File: src/rtl/apb_pkg.sv
// Shared APB master definitions: FSM encoding and default bus geometry.
package apb_pkg;

  localparam int unsigned APB_AW      = 10;
  localparam int unsigned APB_DW      = 32;
  localparam int unsigned APB_TIMEOUT = 256;

  typedef enum logic [1:0] {
    IDLE   = 2'd0,
    SETUP  = 2'd1,
    ACCESS = 2'd2,
    RESP   = 2'd3
  } apb_state_t;

endpackage

File: src/rtl/apb_timeout_cnt.sv
// Saturating count of consecutive PREADY=0 ACCESS cycles; expired marks the
// last stall cycle allowed before the transfer is aborted.
module apb_timeout_cnt
  import apb_pkg::*;
#(
  parameter int unsigned TIMEOUT = APB_TIMEOUT
) (
  input  logic clk,
  input  logic rst,
  input  logic clr,
  input  logic en,
  output logic expired
);

  if (TIMEOUT == 0) begin : g_off
    assign expired = 1'b0;
  end else begin : g_on
    localparam int unsigned CW = $clog2(TIMEOUT + 1);

    logic [CW-1:0] cnt;

    always_ff @(posedge clk) begin
      if (rst || clr) begin
        cnt <= '0;
      end else if (en && (cnt != CW'(TIMEOUT))) begin
        cnt <= cnt + CW'(1);
      end
    end

    assign expired = (cnt == CW'(TIMEOUT - 1));
  end

endmodule

File: src/rtl/apb_master.sv
// Single-outstanding APB3 initiator: one valid/ready command becomes one
// SETUP/ACCESS transfer and one held response.
module apb_master
  import apb_pkg::*;
#(
  parameter int unsigned AW      = APB_AW,
  parameter int unsigned DW      = APB_DW,
  parameter int unsigned TIMEOUT = APB_TIMEOUT
) (
  input  logic          PCLK,
  input  logic          PRESET,
  input  logic          cmd_valid,
  output logic          cmd_ready,
  input  logic          cmd_write,
  input  logic [AW-1:0] cmd_addr,
  input  logic [DW-1:0] cmd_wdata,
  output logic          rsp_valid,
  input  logic          rsp_ready,
  output logic [DW-1:0] rsp_rdata,
  output logic          rsp_err,
  output logic          rsp_timeout,
  output logic          busy,
  output logic          PSEL,
  output logic          PENABLE,
  output logic          PWRITE,
  output logic [AW-1:0] PADDR,
  output logic [DW-1:0] PWDATA,
  input  logic [DW-1:0] PRDATA,
  input  logic          PREADY,
  input  logic          PSLVERR
);

  apb_state_t state;
  logic       expired;

  assign cmd_ready = (state == IDLE);
  assign busy      = (state != IDLE);

  // Counter is held at zero outside ACCESS, so every transfer starts fresh.
  apb_timeout_cnt #(.TIMEOUT(TIMEOUT)) u_timeout_cnt (
    .clk     (PCLK),
    .rst     (PRESET),
    .clr     (state != ACCESS),
    .en      ((state == ACCESS) && !PREADY),
    .expired (expired)
  );

  always_ff @(posedge PCLK) begin
    if (PRESET) begin
      state       <= IDLE;
      PSEL        <= 1'b0;
      PENABLE     <= 1'b0;
      PWRITE      <= 1'b0;
      PADDR       <= '0;
      PWDATA      <= '0;
      rsp_valid   <= 1'b0;
      rsp_rdata   <= '0;
      rsp_err     <= 1'b0;
      rsp_timeout <= 1'b0;
    end else begin
      case (state)
        IDLE: begin
          if (cmd_valid) begin
            PWRITE <= cmd_write;
            PADDR  <= cmd_addr;
            PWDATA <= cmd_wdata;
            PSEL   <= 1'b1;
            state  <= SETUP;
          end
        end
        SETUP: begin
          PENABLE <= 1'b1;
          state   <= ACCESS;
        end
        ACCESS: begin
          // A completing PREADY takes priority over a timeout on the same edge.
          if (PREADY) begin
            PSEL        <= 1'b0;
            PENABLE     <= 1'b0;
            rsp_valid   <= 1'b1;
            rsp_err     <= PSLVERR;
            rsp_timeout <= 1'b0;
            rsp_rdata   <= PWRITE ? '0 : PRDATA;
            state       <= RESP;
          end else if (expired) begin
            PSEL        <= 1'b0;
            PENABLE     <= 1'b0;
            rsp_valid   <= 1'b1;
            rsp_err     <= 1'b1;
            rsp_timeout <= 1'b1;
            rsp_rdata   <= '0;
            state       <= RESP;
          end
        end
        RESP: begin
          if (rsp_ready) begin
            rsp_valid <= 1'b0;
            state     <= IDLE;
          end
        end
        default: state <= IDLE;
      endcase
    end
  end

endmodule
File: config.mk
export PLATFORM = asap7
export DESIGN_NAME = apb_master
export DESIGN_NICKNAME = d
export VERILOG_FILES = /design/src/rtl/apb_pkg.sv /design/src/rtl/apb_timeout_cnt.sv /design/src/rtl/apb_master.sv
export SDC_FILE = /design/constraint.sdc
export NUM_CORES = 1
export LEC_CHECK = 0
export BUFFER_PORTS_ARGS = -buffer_cell BUFx3_ASAP7_75t_R
export CORE_MARGIN = 0.75
export CORE_UTILIZATION = 45
export CORNER = TC
export CTS_CLUSTER_DIAMETER = 30
export DETAILED_ROUTE_END_ITERATION = 8
export PLACE_DENSITY = 0.78
export REMOVE_ABC_BUFFERS = 1
export SYNTH_ARGS = -nofsm -noshare
export SYNTH_HDL_FRONTEND = slang
export SYNTH_SLANG_ARGS = --single-unit
File: constraint.sdc
# times in ps, capacitances in fF
create_clock -name PCLK -period 280 [get_ports PCLK]
set_input_delay 14 -clock PCLK [delete_from_list [all_inputs] [get_ports PCLK]]
set_output_delay 14 -clock PCLK [all_outputs]
set_load 5 [all_outputs]
# Word level (Yosys, flattened, before mapping)
# Cells that the tools add are included.
# W data, S select, Z words.
# word_totals
ff_bits	91
out_inout_bits	82
elab_cells	56
# op_classes
n_addsub	1
eq_ne	9
n_mux	19
reduce_logical	16
# ops
op	n
$mux W32	3
$reduce_bool A2 Y1	5
$add A9 B1 Y9 const B	1
$eq A9 B8 Y1 const B	1
$ne A9 B9 Y1 const B	1
$reduce_and A3 Y1	3
$mux W1	8
$mux W2	4
$pmux W2 S4	1
$ne A2 B2 Y1 const B	3
$pmux W1 S2	3
$reduce_and A2 Y1	3
$eq A2 B2 Y1 const B	2
$ne A3 B3 Y1 const B	1
$eq A2 B1 Y1 const B	1
$logic_and A1 B1 Y1	2
$logic_not A2 Y1	1
$logic_not A1 Y1	1
$logic_or A1 B1 Y1	1

# Depth between registers and ports, before layout
# Gate-level depths: netlist (run 1).
# depth
depth_word	4
depth_mapped	6

# Cells and area by module
# From an unflattened synthesis (run 1), not the netlist that was laid out.
# hier_totals
cells_unflattened	380
hier_area_um2	51.978
# modules_own_cells
module	n_inst	cells_each	area_each_um2
apb_master	1	332	45.621
apb_timeout_cnt	1	48	6.357

# Least setup slack after synthesis (run 1)
# No wires, ideal clock.
# synth_timing
kind	register to register
startpoint	register state[1]
endpoint	register PADDR[3]
setup_ps	20.1
arrival_ps	253.9
path_slack_ps	6.0
path_stages_with_launch	7
path_buffers	2
synth_period_minus_slack_ps	274.0
path_cell_list	DFFHQNx1 > BUFx2 > NAND2x1 > INVx2 > NAND2x1 > BUFx2 > OA211x2
# synth_via
elab_chain_len	2
# synth_rtl
element	line	rtl
start, declared	apb_master.sv:33	apb_state_t state;
start signal, assigned	apb_master.sv:50	state <= IDLE;
start signal, assigned	apb_master.sv:68	state <= SETUP;
start signal, assigned	apb_master.sv:73	state <= ACCESS;
$logic_not A2 Y1	apb_master.sv:61	case (state)
$reduce_and A2 Y1 (no source line)	--	
end signal, assigned	apb_master.sv:65	PADDR <= cmd_addr;
end, declared	apb_master.sv:26	output logic [AW-1:0] PADDR,
# No other way between the ends.
# A chain may end at the register's enable or synchronous reset.

# Worst setup path after layout (run 1)
# layout_timing
startpoint	register state[1]
endpoint	output port cmd_ready
# layout_via
elab_chain_len	1
# layout_rtl
element	line	rtl
$logic_not A2 Y1	apb_master.sv:36	assign cmd_ready = (state == IDLE);
end, declared	apb_master.sv:13	output logic cmd_ready,
# No other way between the ends.

==> results.json, run 1 <==
{
  "outcome": "finished clean",
  "initial_utilization": 0.456,
  "yosysWarnings": 1,
  "synth.yosys.seq_area_share": 0.520,
  "max-clock-path-buffers": 2,
  "p_sw_mw": 0.281,
  "worstSetupPathType": "reg2out",
  "cts_buffers": 9,
  "timing.hold.worst.class": "in2reg",
  "final.min_clock_period_ps": 275,
  "max-cap-violations": 0,
  "setup.reg_to_reg.worst_slack_ps": 17,
  "synth-simple-area-share": 0.0688,
  "fraction_of_power_consumed_by_the_clock_network": 0.285,
  "placedCellCount": 607,
  "critical_path_arrival_ps": 261,
  "syn-cell-area_um2": 51.0,
  "cpLargestDelayFamily": "buffers and inverters",
  "drt-total-wl_um": 1540,
  "postRouteAntennaNets": 0,
  "route.detailed.vias_per_inst": 6.40,
  "reg2reg_depth": 4,
  "r2r-start": "u_timeout_cnt.g_on.cnt[4]",
  "final.period_utilization": 0.982,
  "post-dp-hpwl_um": 865,
  "drt_pass1_iterations": 4,
  "max_clock_freq_mhz": 3640,
  "holdPathEnd": "rsp_err",
  "design.die.area_um2": 148,
  "critical_path_required_ps": 266,
  "synth_largest_type_area_fraction": 0.520,
  "swShare": 0.286,
  "largest_net_degree_at_the_start_of_global_routing": 65,
  "num_vias": 5226,
  "grt_setup_unrepaired": "yes",
  "leakage_nw": 81.2,
  "gp_congestion": 0.589,
  "final-max-slew-violation-count": 0,
  "ios": 163,
  "synth_comb_area_leader": "compound AO/OA/AOI/OAI gates",
  "cp_num_buf_inv": 3,
  "internal_power_mw": 0.701,
  "layout.cells.most_common": "BUFx2",
  "power_density_nw_per_um2": 11800,
  "startpoint_type": "flip-flop",
  "detailedRoute.firstIterationViolations": 83,
  "placeableCoreArea_um2": 112,
  "report.final.hold_viol_count": 0,
  "report.final.setup_viol": 0,
  "grt_first_pass_wirelength_um": 2190,
  "chipHeight_um": 12.2,
  "final_layout_size_suffix_gt1_frac": 0.606,
  "die_w_um": 12.2,
  "synth_compound_gate_area_share": 0.288,
  "holdPathStages": 5,
  "placement_rows": 39,
  "synthAdderAreaFrac": 0,
  "seq_power_share": 0.436,
  "synth.avg_cell_area_um2": 0.134,
  "synthDominantAreaCellType": "DFFHQNx1",
  "critical_path.reg2reg.endpoint": "rsp_rdata[3]",
  "slowest_stage": "DFFHQNx1",
  "comb_power_share": 0.279,
  "stdcell_count": 816,
  "holdCritStartpoint": "PSLVERR",
  "clock_skew_ps": 4.04,
  "flip_flop_and_latch_count_after_synthesis": 91,
  "clk_latency_ps": 64,
  "average_wire_per_standard_cell_um": 1.89,
  "cpPeakStageDelay_ps": 63,
  "clkSlewWorstSetupHoldPaths_ps": 28,
  "slew_headroom": 0.669,
  "syn_inst": 382,
  "hold-worst-slack_ps": 6.53,
  "synthTopCellsByArea": "DFFHQNx1 (52%), OA211x2 (11%), AO21x1 (7.9%)",
  "synthToLayoutAreaGrowth_pct": 63.0,
  "design_power_total_mw": 0.983,
  "cts_sinks": 91,
  "cts_root_buf": "BUFx4",
  "fin_nets": 815,
  "grt-ovfl-total": 0,
  "max-vdd-ir-drop_uv": 5980,
  "ctsHtreeMaxLevel": 3,
  "timing.critical_path.to_type": "primary output",
  "cp_cell_sequence": "NAND2x1 > INVx2 > BUFx5 > BUFx6f",
  "grtUsageTotal": 0.113,
  "synth_xor_area_frac": 0.00628,
  "post-route-drc-count": 0,
  "worstMarginPinSlew_ps": 106,
  "ys_types": 25,
  "tritoncts": "done",
  "grt_pass1_vias": 4713,
  "n_antenna_cell": 0,
  "port_buffers": 162,
  "crit_fanout": 44,
  "layout.cells.most_common_list": "BUFx2 (192), BUFx3 (171), DFFHQNx1 (90)"
}
==> sequential cells by signal, indices dropped and copies added (netlist names) <==
| name | flops |
|---|---|
| rsp_valid | 1 |
| state | 2 |
| PSEL | 1 |
| PWDATA | 32 |
| PADDR | 10 |
| rsp_timeout | 1 |
| rsp_rdata | 32 |
| u_timeout_cnt.g_on.cnt | 9 |
| PWRITE | 1 |
| PENABLE | 1 |
| rsp_err | 1 |
==> metal layers <==
metal / wire, µm / global-route usage / vias to the layer above
M4: 190 / 0.0602 / 71
M5: 47 / 0.0318 / 0
M2: 499 / 0.227 / 2730
M7: 0 / 0 / -
M6: 0 / 0 / 0
M1: - / - / 2027
M3: 803 / 0.231 / 398
==> what timing repair did <==
| item | 4_1_cts | 5_1_grt |
|---|---|---|
| setup endpoints to repair | 1 | 33 |
| cloned | 0 | 1 |
| gates resized for setup | 4 | 3 |
| hold buffers | 126 | 66 |
| setup buffers | 1 | 0 |
| pin swaps | 0 | 0 |
| endpoints found under the hold margin | 83 | 51 |
==> power groups by stage <==
stage	clock [mW]	sequential (mW)	combinational [mW]
6_report	0.280	0.428	0.275
5_1_grt	0.291	0.429	0.284
4_1_cts	0.279	0.428	0.253
3_5_place_dp	0	0.445	0.221
3_3_place_gp	0	0.445	0.219
2_1_floorplan	0	0.444	0.135
==> worst min-delay path, stage by stage <==
cell and delay, ps:
BUFx2 16, BUFx3 16, BUFx2 17, INVx1 8, AOI221x1 15
==> through the flow <==
stage / setup TNS, ps / util / area [µm²] / worst slack [ps]
floorplan: -7719 / - / 49.0 / -138
global placement: 0 / 0.596 / 66.7 / 14.8
detailed placement: 0 / 0.596 / 66.7 / 9.83
CTS: 0 / 0.699 / 78.3 / 3.08
global route: -2.83 / 0.743 / 83.2 / -2.83
finish: 0 / 0.743 / 83.2 / 5.01
==> logic make-up after synthesis <==
| group | count (synthesis) |
|---|---|
| AO/OA/AOI/OAI | 137 |
| buffers and inverters | 116 |
| flip-flops | 91 |
| AND/OR/NAND/NOR | 36 |
| XOR/XNOR | 2 |
==> worst max-delay path by stage <==
stage                                          from            end  depth (start not counted)  slack [ps]
after floorplan                            state[1]       PADDR[0]                          4        -138
after global placement    u_timeout_cnt.g_on.cnt[5]  rsp_rdata[24]                          4          15
after detailed placement  u_timeout_cnt.g_on.cnt[4]   rsp_rdata[1]                          4          10
after CTS                 u_timeout_cnt.g_on.cnt[4]  rsp_rdata[28]                          4           3
after global routing                       state[1]      cmd_ready                          4          -3
final                                      state[1]      cmd_ready                          4           5
==> Yosys cell counts <==
| cell | n |
|---|---|
| INVx1 | 87 |
| AND4x1 | 1 |
| AO21x1 | 46 |
| INVx2 | 1 |
| AOI221x1 | 1 |
| AOI21x1 | 2 |
| AO32x1 | 32 |
| AOI211x1 | 1 |
| OAI21x1 | 4 |
| OA21x2 | 3 |
| OR2x2 | 4 |
| AND3x1 | 10 |
| OR3x1 | 2 |
| XOR2x2 | 2 |
| AND5x1 | 1 |
| OR5x1 | 5 |
| AND2x2 | 3 |
| OA211x2 | 47 |
| OR4x1 | 2 |
| DFFHQNx1 | 91 |
| AO21x2 | 1 |
| NAND2x1 | 6 |
| NOR3x1 | 2 |
| BUFx3 | 3 |
| BUFx2 | 25 |
==> final cells by class <==
class	count	area, µm²
timing repair buffer	368	29.7
multi-input combinational	176	18.7
fill	456	28.8
clock inverter	3	0.292
inverter	88	3.88
clock buffer	12	1.91
tap	78	2.27
sequential	91	26.6
Power figures use the tool's default switching activity.
==> run 2: changes to the inputs <==
Settings changed: ABC_AREA set to 1, CORE_UTILIZATION 45 to 47.
==> run 2 against run 1 <==
Against the previous run:
- clock skew fell by 0.10 ps
- flip-flop and latch count did not move
- power fell by 1.3%
- first-iteration DRC count fell by 6.0%
- final area rose by 16%
- sequential share of layout area fell by 4.4 points
- combinational power rose by 12%
- global-route usage fell by 0.20 points
- count of clock-buffer cells in the layout rose by 4
- via count rose by 9.4%
==> results.json, run 2 <==
{
  "synth_largest_type_area_fraction": 0.402,
  "post-route-drc-count": 0,
  "design_power_total_mw": 0.970,
  "grt-ovfl-total": 0,
  "initial_utilization": 0.481,
  "ys_dominant_reg_cell": "DFFHQNx1",
  "holdPathStages": 4,
  "crit_end": "state[1]",
  "worstSetupPathType": "reg2reg",
  "timing.hold.worst.class": "in2reg",
  "max-cap-violations": 0,
  "power_density_nw_per_um2": 10000,
  "startpoint_type": "flip-flop",
  "ys_types": 23,
  "num_vias": 5716,
  "average_wire_per_standard_cell_um": 1.73,
  "leakage_nw": 93.0,
  "cp-startpoint": "u_timeout_cnt.g_on.cnt[1]",
  "chipHeight_um": 13.4,
  "clkSlewWorstSetupHoldPaths_ps": 27,
  "largest_net_degree_at_the_start_of_global_routing": 45,
  "report.final.setup_viol": 0,
  "critical_path_required_ps": 334,
  "synthToLayoutAreaGrowth_pct": 46.0,
  "placeableCoreArea_um2": 137,
  "drt-total-wl_um": 1640,
  "grt_first_pass_wirelength_um": 2550,
  "drt_pass1_iterations": 3,
  "layout.cells.most_common_list": "BUFx3 (175), BUFx2 (174), INVx1 (98)",
  "critical_path.reg2reg.endpoint": "state[1]",
  "post-dp-hpwl_um": 1010,
  "reg2reg_depth": 7,
  "outcome": "finished clean",
  "r2r-start": "u_timeout_cnt.g_on.cnt[1]",
  "clock_skew_ps": 3.94,
  "worstMarginPinSlew_ps": 98.8,
  "max_clock_freq_mhz": 3750,
  "report.final.hold_viol_count": 0,
  "design.die.area_um2": 178,
  "slew_headroom": 0.691,
  "synthDominantAreaCellType": "DFFHQNx1",
  "setup.reg_to_reg.worst_slack_ps": 13,
  "async_reset_ff_frac": 0,
  "max-clock-path-buffers": 2,
  "syn-cell-area_um2": 66.1,
  "placement_rows": 43,
  "ios": 163,
  "syn_inst": 522,
  "grt_pass1_vias": 5557,
  "port_buffers": 162,
  "max-vdd-ir-drop_uv": 4420,
  "timing.critical_path.to_type": "flip-flop",
  "wl_m3_um": 800,
  "crit_fanout": 7,
  "critical_path_arrival_ps": 321,
  "n_antenna_cell": 0,
  "route.detailed.vias_per_inst": 6.05,
  "synth.avg_cell_area_um2": 0.127,
  "final.min_clock_period_ps": 267,
  "layout.cells.most_common": "BUFx3",
  "m4WireLength_um": 197,
  "postRouteAntennaNets": 0,
  "cts_root_buf": "BUFx4",
  "fillers": 579,
  "fin_nets": 935,
  "ctsHtreeMaxLevel": 3,
  "clk_latency_ps": 65,
  "cts_buffers": 9,
  "cts_resized": 0,
  "gp_congestion": 0.545,
  "final.period_utilization": 0.953,
  "yosysWarnings": 1,
  "detailedRoute.firstIterationViolations": 78,
  "cts_sinks": 91,
  "wirelength_m2_um": 581,
  "hold-worst-slack_ps": 2.83,
  "tritoncts": "done",
  "grt_setup_unrepaired": "no",
  "synthTopCellsByArea": "DFFHQNx1 (40%), OA21x2 (14%), NAND2x1 (8.7%)",
  "final_layout_size_suffix_gt1_frac": 0.569,
  "largest_registers": "PWDATA: 32 flops, rsp_rdata: 32 flops, PADDR: 10 flops",
  "grtUsageTotal": 0.111,
  "post-synth-top-count-cell": "INVx1",
  "flip_flop_and_latch_count_after_synthesis": 91,
  "synth.yosys.seq_area_share": 0.402,
  "final-max-slew-violation-count": 0,
  "synth.cells.most_frequent": "INVx1 (99), DFFHQNx1 (91), OA21x2 (89)",
  "die_w_um": 13.4
}
[run 2: cell types whose count changed after synthesis, moves of 8 or more]
cell / before / now
OA21x2: 3 / 89
NAND2x1: 6 / 66
OA211x2: 47 / 0
AO21x1: 46 / 1
NAND3x1: 0 / 36
AO32x1: 32 / 0
AND3x1: 10 / 35
AOI21x1: 2 / 17
NAND2x2: 0 / 15
INVx1: 87 / 99
OAI21x1: 4 / 13
NOR2x1: 0 / 8
[run 2: logic make-up after synthesis]
logic type / Yosys count / share of synthesized area
simple gates: 175 / 0.291
buf+inv: 134 / 0.111
compound gates: 120 / 0.192
flops: 91 / 0.402
xor+xnor: 2 / 0.00485
[run 2: final cells by class]
type                       instances  area (µm²)  area share
clock buffer                      16        1.74      0.0180
inverter                         100        4.40      0.0456
multi-input combinational        297        32.3       0.334
sequential                        91        26.5       0.275
tap                               86        2.51      0.0260
timing repair buffer             355        29.1       0.301
[run 2: report_power, final]
| group | switching [mW] | leakage (nW) | total [mW] | internal, mW |
|---|---|---|---|---|
| registers | 0.00839 | 20.3 | 0.427 | 0.419 |
| logic | 0.161 | 70.7 | 0.309 | 0.149 |
| clock network | 0.127 | 2.06 | 0.233 | 0.106 |
| total | 0.296 | 93.0 | 0.970 | 0.674 |
[run 2: critical path, cell delays in order (launching register included)]
cell and delay [ps]:
DFFHQNx1 74, NOR2x2 31, NAND2x1 39, NOR2x1 32, AOI21x1 28, OAI21x1 15, AOI21x1 14, BUFx2 20
[run 2: worst min path at each step]
stage	startpoint	end	slack, ps
floorplan	PRESET	PSEL	9
global placement	PRESET	state[0]	32
detailed placement	PRESET	rsp_valid	33
CTS	cmd_wdata[8]	PWDATA[8]	0.02
global route	cmd_wdata[8]	PWDATA[8]	-0.2
finish	cmd_wdata[26]	PWDATA[26]	3
[run 2: what timing repair did]
action,in CTS,in global routing
endpoints found under the setup margin,0,1
hold buffers,150,22
setup buffers,0,1
endpoints found under the hold margin,81,22
[run 2: through the flow]
| step | worst slack, ps | TNS [ps] | std cells | cell area, µm² | utilization |
|---|---|---|---|---|---|
| global placement | 26.9 | 0 | 756 | 82.1 | 0.598 |
| detailed placement | 19.8 | 0 | 756 | 82.1 | 0.598 |
| floorplan | -314 | -18093 | 488 | 63.2 | - |
| finish | 13.1 | 0 | 945 | 96.5 | 0.703 |
| CTS | 11.9 | 0 | 922 | 94.8 | 0.691 |
| global route | 4.10 | 0 | 945 | 96.5 | 0.703 |
[run 2: routing by layer]
| layer | part of all wire | GRT usage | vias up |
|---|---|---|---|
| M5 | 0.034 | 0.0375 | 0 |
| M2 | 0.36 | 0.231 | 2972 |
| M1 | - | - | 2296 |
| M6 | 0 | 0 | 0 |
| M4 | 0.12 | 0.0535 | 62 |
| M7 | 0 | 0 | - |
| M3 | 0.49 | 0.220 | 386 |
